### config.mk
export PLATFORM = ihp-sg13g2
export DESIGN_NAME = muldiv_unit
export DESIGN_NICKNAME = d
export VERILOG_FILES = /design/src/rtl/muldiv_unit_pkg.sv /design/src/rtl/muldiv_sign_correct.sv /design/src/rtl/muldiv_unit.sv
export SDC_FILE = /design/constraint.sdc
export NUM_CORES = 1
export LEC_CHECK = 0
export ABC_AREA = 0
export BUFFER_PORTS_ARGS = -buffer_cell sg13g2_buf_2
export CAP_MARGIN = 20
export CORE_MARGIN = 35
export CORE_UTILIZATION = 65
export CTS_CLUSTER_SIZE = 8
export DETAILED_ROUTE_END_ITERATION = 6
export PLACE_DENSITY_LB_ADDON = 0.1
export SKIP_CTS_REPAIR_TIMING = 1
export SYNTH_ARGS = -nofsm -noshare
export SYNTH_HDL_FRONTEND = slang
export SYNTH_HIERARCHICAL = 1
export SYNTH_SLANG_ARGS = --single-unit
### constraint.sdc
create_clock -name clock -period 6.4 [get_ports clock]
set_input_delay 0 -clock clock [delete_from_list [all_inputs] [get_ports clock]]
set_output_delay 0 -clock clock [all_outputs]
set_load 0.1 [all_outputs]
### src/rtl/muldiv_unit_pkg.sv
// Shared encodings for the RV32M multiply/divide unit: function_3 ops, FSM states,
// and helpers that decide which operands are treated as signed.
package muldiv_unit_pkg;

    localparam logic [6:0] MULDIV_FUNCT7 = 7'b0000001;

    typedef enum logic [2:0] {
        MULDIV_MUL    = 3'b000,
        MULDIV_MULH   = 3'b001,
        MULDIV_MULHSU = 3'b010,
        MULDIV_MULHU  = 3'b011,
        MULDIV_DIV    = 3'b100,
        MULDIV_DIVU   = 3'b101,
        MULDIV_REM    = 3'b110,
        MULDIV_REMU   = 3'b111
    } muldiv_op_e;

    typedef enum logic [1:0] {
        MD_IDLE = 2'b00,
        MD_CALC = 2'b01,
        MD_FIX  = 2'b10,
        MD_DONE = 2'b11
    } md_state_e;

    function automatic logic op_is_div(input logic [2:0] f);
        return f[2];
    endfunction

    function automatic logic a_is_signed(input logic [2:0] f);
        return (f == MULDIV_MUL) || (f == MULDIV_MULH) || (f == MULDIV_MULHSU) ||
               (f == MULDIV_DIV) || (f == MULDIV_REM);
    endfunction

    function automatic logic b_is_signed(input logic [2:0] f);
        return (f == MULDIV_MUL) || (f == MULDIV_MULH) ||
               (f == MULDIV_DIV) || (f == MULDIV_REM);
    endfunction

endpackage

### src/rtl/muldiv_sign_correct.sv
// Final-cycle result selection: restores signs on the magnitude results and
// applies the divide-by-zero results.
module muldiv_sign_correct
    import muldiv_unit_pkg::*;
#(
    parameter int XLEN = 32
) (
    input  logic [2:0]        function_3,
    input  logic              sign_q,
    input  logic              sign_a,
    input  logic              div0,
    input  logic [2*XLEN-1:0] product,
    input  logic [XLEN-1:0]   quotient,
    input  logic [XLEN-1:0]   remainder,
    input  logic [XLEN-1:0]   operand_a,
    output logic [XLEN-1:0]   result_next
);

    logic [2*XLEN-1:0] product_fix;
    logic [XLEN-1:0]   quotient_fix;
    logic [XLEN-1:0]   remainder_fix;

    always_comb begin
        product_fix   = sign_q ? -product : product;
        quotient_fix  = sign_q ? -quotient : quotient;
        remainder_fix = sign_a ? -remainder : remainder;
        result_next   = '0;
        case (function_3)
            MULDIV_MUL:                               result_next = product_fix[XLEN-1:0];
            MULDIV_MULH, MULDIV_MULHSU, MULDIV_MULHU: result_next = product_fix[2*XLEN-1:XLEN];
            // A zero divisor bypasses sign correction entirely
            MULDIV_DIV, MULDIV_DIVU:                  result_next = div0 ? '1 : quotient_fix;
            default:                                  result_next = div0 ? operand_a : remainder_fix;
        endcase
    end

endmodule

### src/rtl/muldiv_unit.sv
// Iterative RV32M multiply/divide unit: one bit per cycle on operand magnitudes,
// sign fix in a final cycle, fixed XLEN+2 cycle latency from start to result_valid.
module muldiv_unit
    import muldiv_unit_pkg::*;
#(
    parameter int XLEN = 32
) (
    input  logic            clock,
    input  logic            reset,
    input  logic            start,
    input  logic [2:0]      function_3,
    input  logic [XLEN-1:0] operand_a,
    input  logic [XLEN-1:0] operand_b,
    input  logic            flush,
    output logic            busy,
    output logic            result_valid,
    output logic [XLEN-1:0] result
);

    localparam int CW = $clog2(XLEN) + 1;

    md_state_e         state_reg;
    logic [2:0]        op_reg;
    logic [XLEN-1:0]   opnd_reg;     // multiplicand for MUL*, divisor for DIV*/REM*
    logic [XLEN-1:0]   a_raw_reg;
    logic [2*XLEN-1:0] acc_reg;      // {hi, lo}: product, or {remainder, quotient}
    logic [CW-1:0]     counter_reg;
    logic              sign_q_reg;
    logic              sign_a_reg;
    logic              div0_reg;
    logic              busy_reg;
    logic              valid_reg;
    logic [XLEN-1:0]   result_reg;

    logic              a_neg;
    logic              b_neg;
    logic [XLEN-1:0]   a_mag;
    logic [XLEN-1:0]   b_mag;
    logic [XLEN:0]     mul_sum;
    logic [2*XLEN-1:0] mul_next;
    logic [XLEN:0]     div_shift;
    logic [XLEN:0]     div_diff;
    logic [2*XLEN-1:0] div_next;
    logic [XLEN-1:0]   result_next;

    always_comb begin
        a_neg = a_is_signed(function_3) && operand_a[XLEN-1];
        b_neg = b_is_signed(function_3) && operand_b[XLEN-1];
        a_mag = a_neg ? -operand_a : operand_a;
        b_mag = b_neg ? -operand_b : operand_b;
    end

    // Shift-add: add multiplicand into the high half when the multiplier LSB is set
    always_comb begin
        mul_sum  = {1'b0, acc_reg[2*XLEN-1:XLEN]} + (acc_reg[0] ? {1'b0, opnd_reg} : '0);
        mul_next = {mul_sum, acc_reg[XLEN-1:1]};
    end

    // Restoring division: trial-subtract the divisor from the shifted partial remainder
    always_comb begin
        div_shift = acc_reg[2*XLEN-1:XLEN-1];
        div_diff  = div_shift - {1'b0, opnd_reg};
        if (div_diff[XLEN])
            div_next = {div_shift[XLEN-1:0], acc_reg[XLEN-2:0], 1'b0};
        else
            div_next = {div_diff[XLEN-1:0], acc_reg[XLEN-2:0], 1'b1};
    end

    muldiv_sign_correct #(.XLEN(XLEN)) u_sign_correct (
        .function_3  (op_reg),
        .sign_q      (sign_q_reg),
        .sign_a      (sign_a_reg),
        .div0        (div0_reg),
        .product     (acc_reg),
        .quotient    (acc_reg[XLEN-1:0]),
        .remainder   (acc_reg[2*XLEN-1:XLEN]),
        .operand_a   (a_raw_reg),
        .result_next (result_next)
    );

    always_ff @(posedge clock) begin
        if (reset) begin
            state_reg   <= MD_IDLE;
            op_reg      <= '0;
            opnd_reg    <= '0;
            a_raw_reg   <= '0;
            acc_reg     <= '0;
            counter_reg <= '0;
            sign_q_reg  <= 1'b0;
            sign_a_reg  <= 1'b0;
            div0_reg    <= 1'b0;
            busy_reg    <= 1'b0;
            valid_reg   <= 1'b0;
            result_reg  <= '0;
        end else if (flush) begin
            state_reg <= MD_IDLE;
            busy_reg  <= 1'b0;
            valid_reg <= 1'b0;
        end else begin
            case (state_reg)
                MD_IDLE, MD_DONE: begin
                    valid_reg <= 1'b0;
                    if (start) begin
                        op_reg      <= function_3;
                        a_raw_reg   <= operand_a;
                        sign_q_reg  <= a_neg ^ b_neg;
                        sign_a_reg  <= a_neg;
                        div0_reg    <= (operand_b == '0);
                        counter_reg <= '0;
                        if (op_is_div(function_3)) begin
                            opnd_reg <= b_mag;
                            acc_reg  <= {{XLEN{1'b0}}, a_mag};
                        end else begin
                            opnd_reg <= a_mag;
                            acc_reg  <= {{XLEN{1'b0}}, b_mag};
                        end
                        busy_reg  <= 1'b1;
                        state_reg <= MD_CALC;
                    end else begin
                        busy_reg  <= 1'b0;
                        state_reg <= MD_IDLE;
                    end
                end
                MD_CALC: begin
                    acc_reg     <= op_is_div(op_reg) ? div_next : mul_next;
                    counter_reg <= counter_reg + 1'b1;
                    if (counter_reg == CW'(XLEN - 1))
                        state_reg <= MD_FIX;
                end
                default: begin
                    result_reg <= result_next;
                    valid_reg  <= 1'b1;
                    busy_reg   <= 1'b0;
                    state_reg  <= MD_DONE;
                end
            endcase
        end
    end

    assign busy         = busy_reg;
    assign result_valid = valid_reg;
    assign result       = result_reg;

endmodule

### ihp-sg13g2_excerpts/config.mk
# Excerpt of ihp-sg13g2/config.mk
# The design's config.mk overrides what is set with ?=.
export DONT_USE_CELLS += \
sg13g2_lgcp_1 \
sg13g2_sighold \
sg13g2_slgcp_1 \
sg13g2_dfrbp_2
export IO_PLACER_V ?= Metal2
export IO_PLACER_H ?= Metal3
export CORE_MARGIN ?= 17.5
export PLACE_DENSITY ?= 0.65
export MIN_ROUTING_LAYER    ?= Metal2
export MAX_ROUTING_LAYER    ?= Metal5
### ihp-sg13g2_excerpts/tech.lef
# Excerpt of ihp-sg13g2/lef/sg13g2_tech.lef
LAYER Metal1
  TYPE ROUTING ;
  DIRECTION HORIZONTAL ;
  PITCH 0.42 ;
  WIDTH 0.16 ;
END Metal1
LAYER Metal2
  TYPE ROUTING ;
  DIRECTION VERTICAL ;
  PITCH 0.48 ;
  WIDTH 0.20 ;
END Metal2
LAYER Metal3
  TYPE ROUTING ;
  DIRECTION HORIZONTAL ;
  PITCH 0.42 ;
  WIDTH 0.20 ;
END Metal3
LAYER Metal4
  TYPE ROUTING ;
  DIRECTION VERTICAL ;
  PITCH 0.48 ;
  WIDTH 0.20 ;
END Metal4
LAYER Metal5
  TYPE ROUTING ;
  DIRECTION HORIZONTAL ;
  PITCH 0.42 ;
  WIDTH 0.20 ;
END Metal5
# Excerpt of ihp-sg13g2/lef/sg13g2_stdcell.lef
SITE CoreSite
  CLASS CORE ;
  SIZE 0.48 BY 3.78 ;
END CoreSite
### ihp-sg13g2_excerpts/setRC.tcl
# Excerpt of ihp-sg13g2/setRC.tcl
# Resistance in kohm and capacitance in pF, per um of wire. Final timing uses extracted values instead.
set_layer_rc -layer Metal2 -resistance 2.53519E-03 -capacitance 1.69121E-04
set_layer_rc -layer Metal3 -resistance 1.54329E-03 -capacitance 1.82832E-04
set_layer_rc -layer Metal4 -resistance 6.31424E-04 -capacitance 1.66454E-04
set_layer_rc -layer Metal5 -resistance 6.84051E-04 -capacitance 8.57431E-05
set_wire_rc -signal -resistance 2.07259E-03 -capacitance 1.73072E-04
set_wire_rc -clock -resistance 2.48603E-03 -capacitance 1.44812E-04
### ihp-sg13g2_excerpts/cells.lib
/* Excerpt of the cell library that the flow read, with its values unchanged. It holds, for a
   selection of cell families, the type with the most instances after synthesis. It also covers part
   of the worst setup path after layout. Some of that path's arcs have their delay table, with only
   the index points near the path's slews and loads. Everything else is left out. */
/* ihp-sg13g2/lib/sg13g2_stdcell_typ_1p20V_25C.lib */
library (sg13g2_stdcell_typ_1p20V_25C) {
  delay_model : table_lookup;
  capacitive_load_unit (1,pf);
  leakage_power_unit : "1pW";
  time_unit : "1ns";
  voltage_unit : "1V";
  nom_temperature : 25;
  nom_voltage : 1.2;
  operating_conditions (sg13g2_stdcell_typ_1p20V_25C) {
    process : 1;
    temperature : 25;
    voltage : 1.2;
  }
  lu_table_template (TIMING_DELAY_7x7ds1) {
    variable_1 : input_net_transition;
    variable_2 : total_output_net_capacitance;
  }
  cell (sg13g2_buf_1) {
    area : 7.2576;
    pin (X) {
      direction : "output";
      function : "A";
      timing () {
        related_pin : "A";
        timing_sense : positive_unate;
        timing_type : combinational;
        cell_fall (TIMING_DELAY_7x7ds1) {
          index_1 ("0.0186, 0.0966, 0.174, 0.3294");
          index_2 ("0.001, 0.0234, 0.039, 0.0648");
          values ( \
            "0.0526983, 0.107891, 0.142774, 0.200168", \
            "0.0854813, 0.142136, 0.177085, 0.234525", \
            "0.105421, 0.163464, 0.198522, 0.256115", \
            "0.132725, 0.194589, 0.229552, 0.287209" \
          );
        }
      }
    }
    pin (A) {
      direction : "input";
      capacitance : 0.00226339;
    }
  }
  cell (sg13g2_nand2_1) {
    area : 7.2576;
    cell_leakage_power : 81.2456;
    pin (Y) {
      direction : "output";
      function : "!(A*B)";
    }
    pin (A) {
      direction : "input";
      capacitance : 0.00288593;
    }
    pin (B) {
      direction : "input";
      capacitance : 0.00297812;
    }
  }
  cell (sg13g2_nand4_1) {
    area : 10.8864;
    pin (Y) {
      direction : "output";
      function : "!(A*B*C*D)";
      timing () {
        related_pin : "D";
        timing_sense : negative_unate;
        timing_type : combinational;
        cell_fall (TIMING_DELAY_7x7ds1) {
          index_1 ("0.0186, 0.0966, 0.174");
          index_2 ("0.001, 0.0234, 0.039");
          values ( \
            "0.0829563, 0.26089, 0.383439", \
            "0.108794, 0.289985, 0.412895", \
            "0.1265, 0.313436, 0.436884" \
          );
        }
      }
    }
    pin (A) {
      direction : "input";
      capacitance : 0.00287103;
    }
    pin (B) {
      direction : "input";
      capacitance : 0.00301034;
    }
    pin (C) {
      direction : "input";
      capacitance : 0.00302907;
    }
    pin (D) {
      direction : "input";
      capacitance : 0.00299934;
    }
  }
  cell (sg13g2_nor2_1) {
    area : 7.2576;
    cell_leakage_power : 82.9235;
    pin (Y) {
      direction : "output";
      function : "!(A+B)";
    }
    pin (A) {
      direction : "input";
      capacitance : 0.00304068;
    }
    pin (B) {
      direction : "input";
      capacitance : 0.00291906;
    }
  }
  cell (sg13g2_o21ai_1) {
    area : 9.072;
    cell_leakage_power : 126.64;
    pin (Y) {
      direction : "output";
      function : "!((A1+A2)*B1)";
      timing () {
        related_pin : "A1";
        timing_sense : negative_unate;
        timing_type : combinational;
        cell_fall (TIMING_DELAY_7x7ds1) {
          index_1 ("0.0186, 0.0966, 0.174, 0.3294, 0.6408");
          index_2 ("0.001, 0.0234");
          values ( \
            "0.0463427, 0.141384", \
            "0.0732122, 0.176555", \
            "0.089886, 0.206298", \
            "0.11147, 0.254549", \
            "0.137592, 0.328458" \
          );
        }
      }
    }
    pin (A1) {
      direction : "input";
      capacitance : 0.00337155;
    }
    pin (A2) {
      direction : "input";
      capacitance : 0.0033406;
    }
    pin (B1) {
      direction : "input";
      capacitance : 0.00320963;
    }
  }
  cell (sg13g2_xnor2_1) {
    area : 14.5152;
    pin (Y) {
      direction : "output";
      function : "!(A^B)";
      timing () {
        related_pin : "B";
        timing_sense : non_unate;
        timing_type : combinational;
        cell_rise (TIMING_DELAY_7x7ds1) {
          index_1 ("0.0186, 0.0966");
          index_2 ("0.001, 0.0234");
          values ( \
            "0.04714, 0.18021", \
            "0.0754391, 0.216223" \
          );
        }
      }
    }
    pin (A) {
      direction : "input";
      capacitance : 0.00562179;
    }
    pin (B) {
      direction : "input";
      capacitance : 0.00508831;
    }
  }
}
# Word level (Yosys, flattened, before mapping)
# Cells that the tools add are included.
[word_totals]
register_bits = 176
latch_bits = 0
ram_bits = 0
mem_bits_ro = 0
in_bits = 71
elab_cells = 81
mem_count = 0
[op_classes]
n_addsub = 8
mul = 0
div = 0
n_lt_le_gt_ge = 0
n_eq_ne = 14
shift = 0
mux = 23
bitwise_logic = 3
n_reduce_logical = 21
[ops]
columns = ["cell", "n"]
rows = [
  ["2-to-1 mux 32 bit", 9],
  ["2-to-1 mux 64 bit", 4],
  ["negation 32 bit", 4],
  ["case mux 64 bit (2 select lines)", 1],
  ["case mux 32 bit (3 select lines)", 1],
  ["negation 64 bit", 1],
  ["adder 32 x 32 -> 33 bit", 1],
  ["subtractor 33 x 32 -> 33 bit", 1],
  ["zero test 32 bit", 1],
  ["== test 3 bit (second input constant)", 4],
  ["case mux 6 bit (2 select lines)", 1],
  ["== test 3 x 2 -> 1 bit (second input constant)", 3],
  ["adder 6 x 1 -> 6 bit (second input constant)", 1],
  ["== test 3 x 1 -> 1 bit (second input constant)", 2],
  ["== test 6 x 5 -> 1 bit (second input constant)", 1],
  ["zero test 3 bit", 2],
  ["logical OR 1 bit", 6],
  ["2-to-1 mux 6 bit", 1],
  ["AND reduction 3 bit", 2],
  ["OR reduction 2 bit", 3],
  ["OR reduction 3 bit", 2],
  ["!= test 2 bit (second input constant)", 2],
  ["case mux 1 bit (2 select lines)", 2],
  ["case mux 2 bit (2 select lines)", 1],
  ["other kinds (10)", 13],
]

# Longest topological paths before layout
[depth]
ltp_word = 10
mapped_depth = 22
ltp_nobuf = 15

# Hierarchy
# The synthesis kept the hierarchy.
[modules_own_cells]
columns = ["mod", "n_inst", "cells_each", "area_each_um2"]
rows = [
  ["muldiv_unit", 1, 2171, 27952.8],
  ["muldiv_sign_correct", 1, 677, 6961.0],
]

# Least setup slack after synthesis
# No wires, ideal clock.
[synth_path]
path_kind = "register to register"
from = "reg acc_reg[33]"
to = "reg acc_reg[63]"
setup_time_ns = 0.129
t_arrival_ns = 2.474
path_slack_ns = 3.797
stages_incl_launch_ff = 22
path_buffers = 6
synth_period_minus_slack_ns = 2.603
cell_sequence = "dfrbpq_1 -> buf_8 -> inv_1 -> a221oi_1 -> o21ai_1 -> or3_1 -> buf_8 -> nand4_1 -> a221oi_1 -> buf_4 -> a221oi_1 -> buf_4 -> a221oi_1 -> buf_4 -> nor3_2 -> o21ai_1 -> buf_4 -> a221oi_1 -> or3_1 -> nand3b_1 -> xor2_1 -> o21ai_1"
[synth_between]
elab_chain_cells = 4
word_cells_on_any_way = 5
[synth_rtl]
columns = ["item", "line", "source"]
rows = [
  ["start: declaration", "muldiv_unit.sv:26", "logic [2*XLEN-1:0] acc_reg;"],
  ["start signal: assignment", "muldiv_unit.sv:112", "acc_reg <= {{XLEN{1'b0}}, a_mag};"],
  ["start signal: assignment", "muldiv_unit.sv:115", "acc_reg <= {{XLEN{1'b0}}, b_mag};"],
  ["start signal: assignment", "muldiv_unit.sv:125", "acc_reg <= op_is_div(op_reg) ? div_next : mul_next;"],
  ["subtractor 33 x 32 -> 33 bit", "muldiv_unit.sv:62", "div_diff = div_shift - {1'b0, opnd_reg};"],
  ["2-to-1 mux 64 bit", "muldiv_unit.sv:63", "if (div_diff[XLEN])"],
  ["2-to-1 mux 64 bit *", "muldiv_unit.sv:125", ""],
  ["case mux 64 bit (2 select lines) *", "muldiv_unit.sv:100", "case (state_reg)"],
]
# Mark *: on every way between the ends. The rest lies on a longest branch, timed or not.
# A chain may end at the register's enable or synchronous reset.

# Worst setup path after layout
[layout_path]
from = "reg acc_reg[42]"
to = "reg acc_reg[33]"
[layout_between]
elab_chain_cells = 4
[layout_rtl]
columns = ["item", "line"]
rows = [
  ["subtractor 33 x 32 -> 33 bit", "muldiv_unit.sv:62"],
  ["2-to-1 mux 64 bit", "muldiv_unit.sv:63"],
  ["2-to-1 mux 64 bit", "muldiv_unit.sv:125"],
  ["case mux 64 bit (2 select lines)", "muldiv_unit.sv:100"],
]
# Every way passes these cells.

# The excerpt's cells in the synthesized netlist
[synth_cells_by_type]
columns = ["cell", "n", "area_um2"]
rows = [
  ["nand2_1", 372, 2699.8],
  ["o21ai_1", 319, 2894.0],
  ["nor2_1", 297, 2155.5],
  ["buf_1", 217, 1574.9],
  ["xnor2_1", 189, 2743.4],
  ["nand4_1", 40, 435.5],
  ["other types (30)", 1414, 22410.8],
  ["total", 2848, 34913.9],
]

# Worst setup path after layout, arc by arc
# Extracted parasitics: loads include the wires, and delays are computed at the effective capacitance, not at the whole load.
[layout_path_start]
path_kind = "register to register"
launch_clk_at_ns = 0.3792
[layout_path_arcs]
columns = ["cell", "pins", "edges", "wire_delay_in_ns", "in_slew_ns", "fanout", "load_pF", "arc_delay_ns"]
rows = [
  ["dfrbpq_1", "CLK->Q", "rise->fall", 0.0000, 0.0348, 7, 0.0377, 0.2486],
  ["buf_1", "A->X", "fall->fall", 0.0002, 0.1207, 8, 0.0333, 0.1707],
  ["buf_1", "A->X", "fall->fall", 0.0004, 0.1091, 8, 0.0602, 0.2256],
  ["nor2b_1", "A->Y", "fall->rise", 0.0003, 0.1904, 1, 0.0037, 0.0932],
  ["o21ai_1", "A1->Y", "rise->fall", 0.0000, 0.0790, 2, 0.0072, 0.0953],
  ["or2_1", "B->X", "fall->fall", 0.0000, 0.0644, 3, 0.0126, 0.1387],
  ["a21oi_1", "B1->Y", "fall->rise", 0.0001, 0.0554, 1, 0.0041, 0.0763],
  ["nand4_1", "D->Y", "rise->fall", 0.0000, 0.0652, 2, 0.0084, 0.1580],
  ["a221oi_1", "B1->Y", "fall->rise", 0.0001, 0.1382, 4, 0.0304, 0.4007],
  ["o21ai_1", "A1->Y", "rise->fall", 0.0016, 0.4291, 5, 0.0202, 0.2557],
  ["a221oi_1", "A2->Y", "fall->rise", 0.0003, 0.1902, 4, 0.0222, 0.3666],
  ["or3_1", "A->X", "rise->rise", 0.0002, 0.3341, 2, 0.0101, 0.2041],
  ["a21oi_1", "B1->Y", "rise->fall", 0.0000, 0.0577, 1, 0.0071, 0.0506],
  ["nor3_2", "B->Y", "fall->rise", 0.0001, 0.0607, 6, 0.0263, 0.1922],
  ["buf_1", "A->X", "rise->rise", 0.0002, 0.2006, 5, 0.0211, 0.1692],
  ["buf_1", "A->X", "rise->rise", 0.0003, 0.0953, 6, 0.0312, 0.1701],
  ["buf_1", "A->X", "rise->rise", 0.0006, 0.1329, 6, 0.0466, 0.2228],
  ["buf_1", "A->X", "rise->rise", 0.0008, 0.1947, 8, 0.0415, 0.2253],
  ["buf_1", "A->X", "rise->rise", 0.0008, 0.1747, 8, 0.0408, 0.2189],
  ["nor2_1", "A->Y", "rise->fall", 0.0002, 0.1716, 1, 0.0056, 0.0850],
  ["xnor2_1", "B->Y", "fall->rise", 0.0000, 0.0549, 1, 0.0040, 0.0787],
  ["a21oi_1", "A2->Y", "rise->fall", 0.0000, 0.0793, 1, 0.0050, 0.0844],
  ["a21o_1", "B1->X", "fall->fall", 0.0000, 0.0734, 1, 0.0056, 0.1262],
]
[layout_capture]
t_arrival_ns = 4.4425
required_ns = 6.6601
path_slack_ns = 2.2176

==> flow_metrics.tcl <==
set metrics [dict create \
    leakage_uw 1.06 \
    cp-start-kind "flip-flop" \
    drv_fanout 1 \
    grt_max_degree 17 \
    rrSetupSlack_ns 2.22 \
    arrival_ns 4.44 \
    synth_cell_type_count 36 \
    cts_tree "done" \
    yosys-top-cells-area "dfrbpq_1 25%, o21ai_1 8.3%, xnor2_1 7.9%" \
    skew_ns 0.00907 \
    gp_congestion 0.544 \
    setup_viol 0 \
    pin_count 105 \
    die_area_um2 91100 \
    fillers 2577 \
    syn_area_um2 34900 \
    largest_reg_flops 64 \
    ctsHtreeMaxLevel 5 \
    grt_pass1_vias 19867 \
    cts_made_buffers 49 \
    worstHoldEndpoint "opnd_reg[22]$_SDFFE_PP0P_" \
    worstReg2RegStart "acc_reg[42]$_SDFFE_PP0P_" \
    initial_utilization_pct 66.5 \
    worstPathMaxFanout 8 \
    wirelength_metal2_um 40200 \
    yosys.area.top_type "dfrbpq_1" \
    wl_metal3_um 40300 \
    fin_cells 3222 \
    dieHeight_um 302 \
    coreArea_um2 52500 \
    min_period_ns 4.18 \
    wl_metal4_um 9270 \
    endpoint_kind "flip-flop" \
    clock_latency_ns 0.38 \
    die_w_um 302 \
    crit_type "reg -> reg" \
    dp_cells 3115 \
    clkTransAtPathRegs_ns 0.03 \
    slew_viol_final 0 \
    synth_top_area_share_pct 24.7 \
    ant_nets 0 \
    cts_root_buf "buf_8" \
    yosysMostFrequentCell "nand2_1" \
    syn_area_per_cell_um2 12.3 \
    synth_cells 2848 \
    regArea_um2 8620 \
    hold_start "operand_b[22]" \
    finalHoldViolations 0 \
    n_antenna_cell 0 \
    min_delay_path_depth 6 \
    syn_to_final_growth_pct 10.8 \
    netlist_top_cells_count "372 x nand2_1, 319 x o21ai_1, 297 x nor2_1" \
    drive_above_1_share_pct 5.31 \
    num_rows 60 \
    ys.flop_type "dfrbpq_1" \
    antenna_found_initial 0 \
    via_count 21656 \
    hpwl_um 71900 \
    outcome "finished, violations left" \
    drt-total-wl_um 90100 \
    vias_per_cell 6.72 \
    rr_endpoint "acc_reg[33]$_SDFFE_PP0P_" \
    drc 0 \
    clockBufferDepth 3 \
    num_tap_cells 0 \
    fin_nets 3279 \
    crit_required_ns 6.66 \
    tightestPinTransition_ns 0.732 \
    setup_tns_ns 0 \
    p_per_area_nw_per_um2 88.6 \
    reg2reg_depth 22 \
    timing.slew.headroom_pct 70.8 \
    grt_setup_unrepaired "no" \
    cts.sinks 176 \
    peakVddDrop_mv 7.55 \
    hold_class "in -> reg" \
    finalCritPeriodShare_pct 65.3 \
    drt_pass1_iterations 5 \
    violations "fanout limit" \
    seq_area_frac_synth_pct 24.7 \
    max_freq_mhz 239 \
    crit_path_start "acc_reg[42]$_SDFFE_PP0P_" \
    grt_overflow 0 \
    wl_per_cell_um 28.0 \
    grt_usage_pct 12.4 \
    initialDrtViolationCount 1874 \
    numPortBuffers 104 \
    grt_pass1_wl_um 134000 \
    multi_input_area_um2 22900 \
    drv_cap 0 \
    ys_warn_count 4 \
    ys_ff_latch 176 \
]
==> layout by cell type (no fill, tap or decap), drive strengths merged <==
master         n
buf          454
nand2        372
o21ai        319
nor2         298
a21oi        258
xnor2        189
dfrbpq       176
tiehi        176
inv          100
mux2          97
nor3          92
xor2          90
a22oi         65
nand3         59
or2           53
nand2b        53
a21o          49
a221oi        47
nor2b         45
and2          44
dlygate4sd3   42
nand4         40
nor4          38
or3           20
nand3b        15
or4           11
and3          11
and4           9
==> how the worst max path moves through the flow <==
| stage | end | cells after the start |
|---|---|---|
| global placement | acc_reg[42]$_SDFFE_PP0P_ | 22 |
| detailed placement | acc_reg[33]$_SDFFE_PP0P_ | 22 |
| floorplan | acc_reg[63]$_SDFFE_PP0P_ | 21 |
| global route | acc_reg[33]$_SDFFE_PP0P_ | 22 |
| CTS | acc_reg[33]$_SDFFE_PP0P_ | 22 |
| finish | acc_reg[33]$_SDFFE_PP0P_ | 22 |
==> per-layer routing <==
layer   up-vias  part of all wire, %  global-route usage, %
Metal4       53                   10                  0.913
Metal3     1475                   45                   20.3
Metal5        -                 0.44                      0
Metal2     9788                   45                   29.2
Metal1    10340                    -                      -
==> power breakdown <==
group,total [uW],switching [uW],internal (uW)
combinational,688,416,272
clock,1160,408,750
sequential,1580,36.4,1540
total,3430,860,2570
==> cell type report <==
cell class	instances	area share, %
Inverter	84	1.18
Timing Repair Buffer	447	9.86
Clock buffer	49	3.89
Sequential cell	176	22.3
Clock inverter	16	0.225
Multi-Input combinational cell	2274	59.2
Tie cell	176	3.30
==> critical path: stages, from the launching register on <==
cell      delay, ns
dfrbpq_1       0.25
buf_1          0.17
buf_1          0.23
nor2b_1        0.09
o21ai_1        0.10
or2_1          0.14
a21oi_1        0.08
nand4_1        0.16
a221oi_1       0.40
o21ai_1        0.26
a221oi_1       0.37
or3_1          0.20
a21oi_1        0.05
nor3_2         0.19
buf_1          0.17
buf_1          0.17
buf_1          0.22
buf_1          0.23
buf_1          0.22
nor2_1         0.08
xnor2_1        0.08
a21oi_1        0.08
a21o_1         0.13
==> through the flow <==
| step | util [%] | setup WS (ns) | cell area (um2) | hold slack [ns] | power [uW] |
|---|---|---|---|---|---|
| 3_3_place_gp | 69.4 | 2.52 | 36400 | 0.204 | 2220 |
| 5_1_grt | 73.7 | 1.90 | 38700 | 0.0196 | 3540 |
| 2_1_floorplan | - | 3.80 | 36200 | 0.106 | 2100 |
| 6_report | 73.7 | 2.22 | 38700 | 0.0381 | 3430 |
| 4_1_cts | 72.4 | 2.33 | 38000 | -0.208 | 3390 |
| 3_5_place_dp | 69.4 | 2.35 | 36400 | 0.208 | 2240 |
==> logic make-up (layout without fill, tap and decap cells) <==
group | count (synthesis) | after routing | share of synthesized area, %
DFF | 176 | 176 | 24.7
AOI/OAI and AO/OA | 738 | 738 | 20.7
xor gates and xnor gates | 279 | 279 | 11.6
and+or+nand+nor | 1160 | 1160 | 28.2
buffers and inverters | 397 | 596 | 9.66
muxes | 97 | 97 | 5.04
other | 1 | 176 | 0.0208
Power figures use the tool's default switching activity.
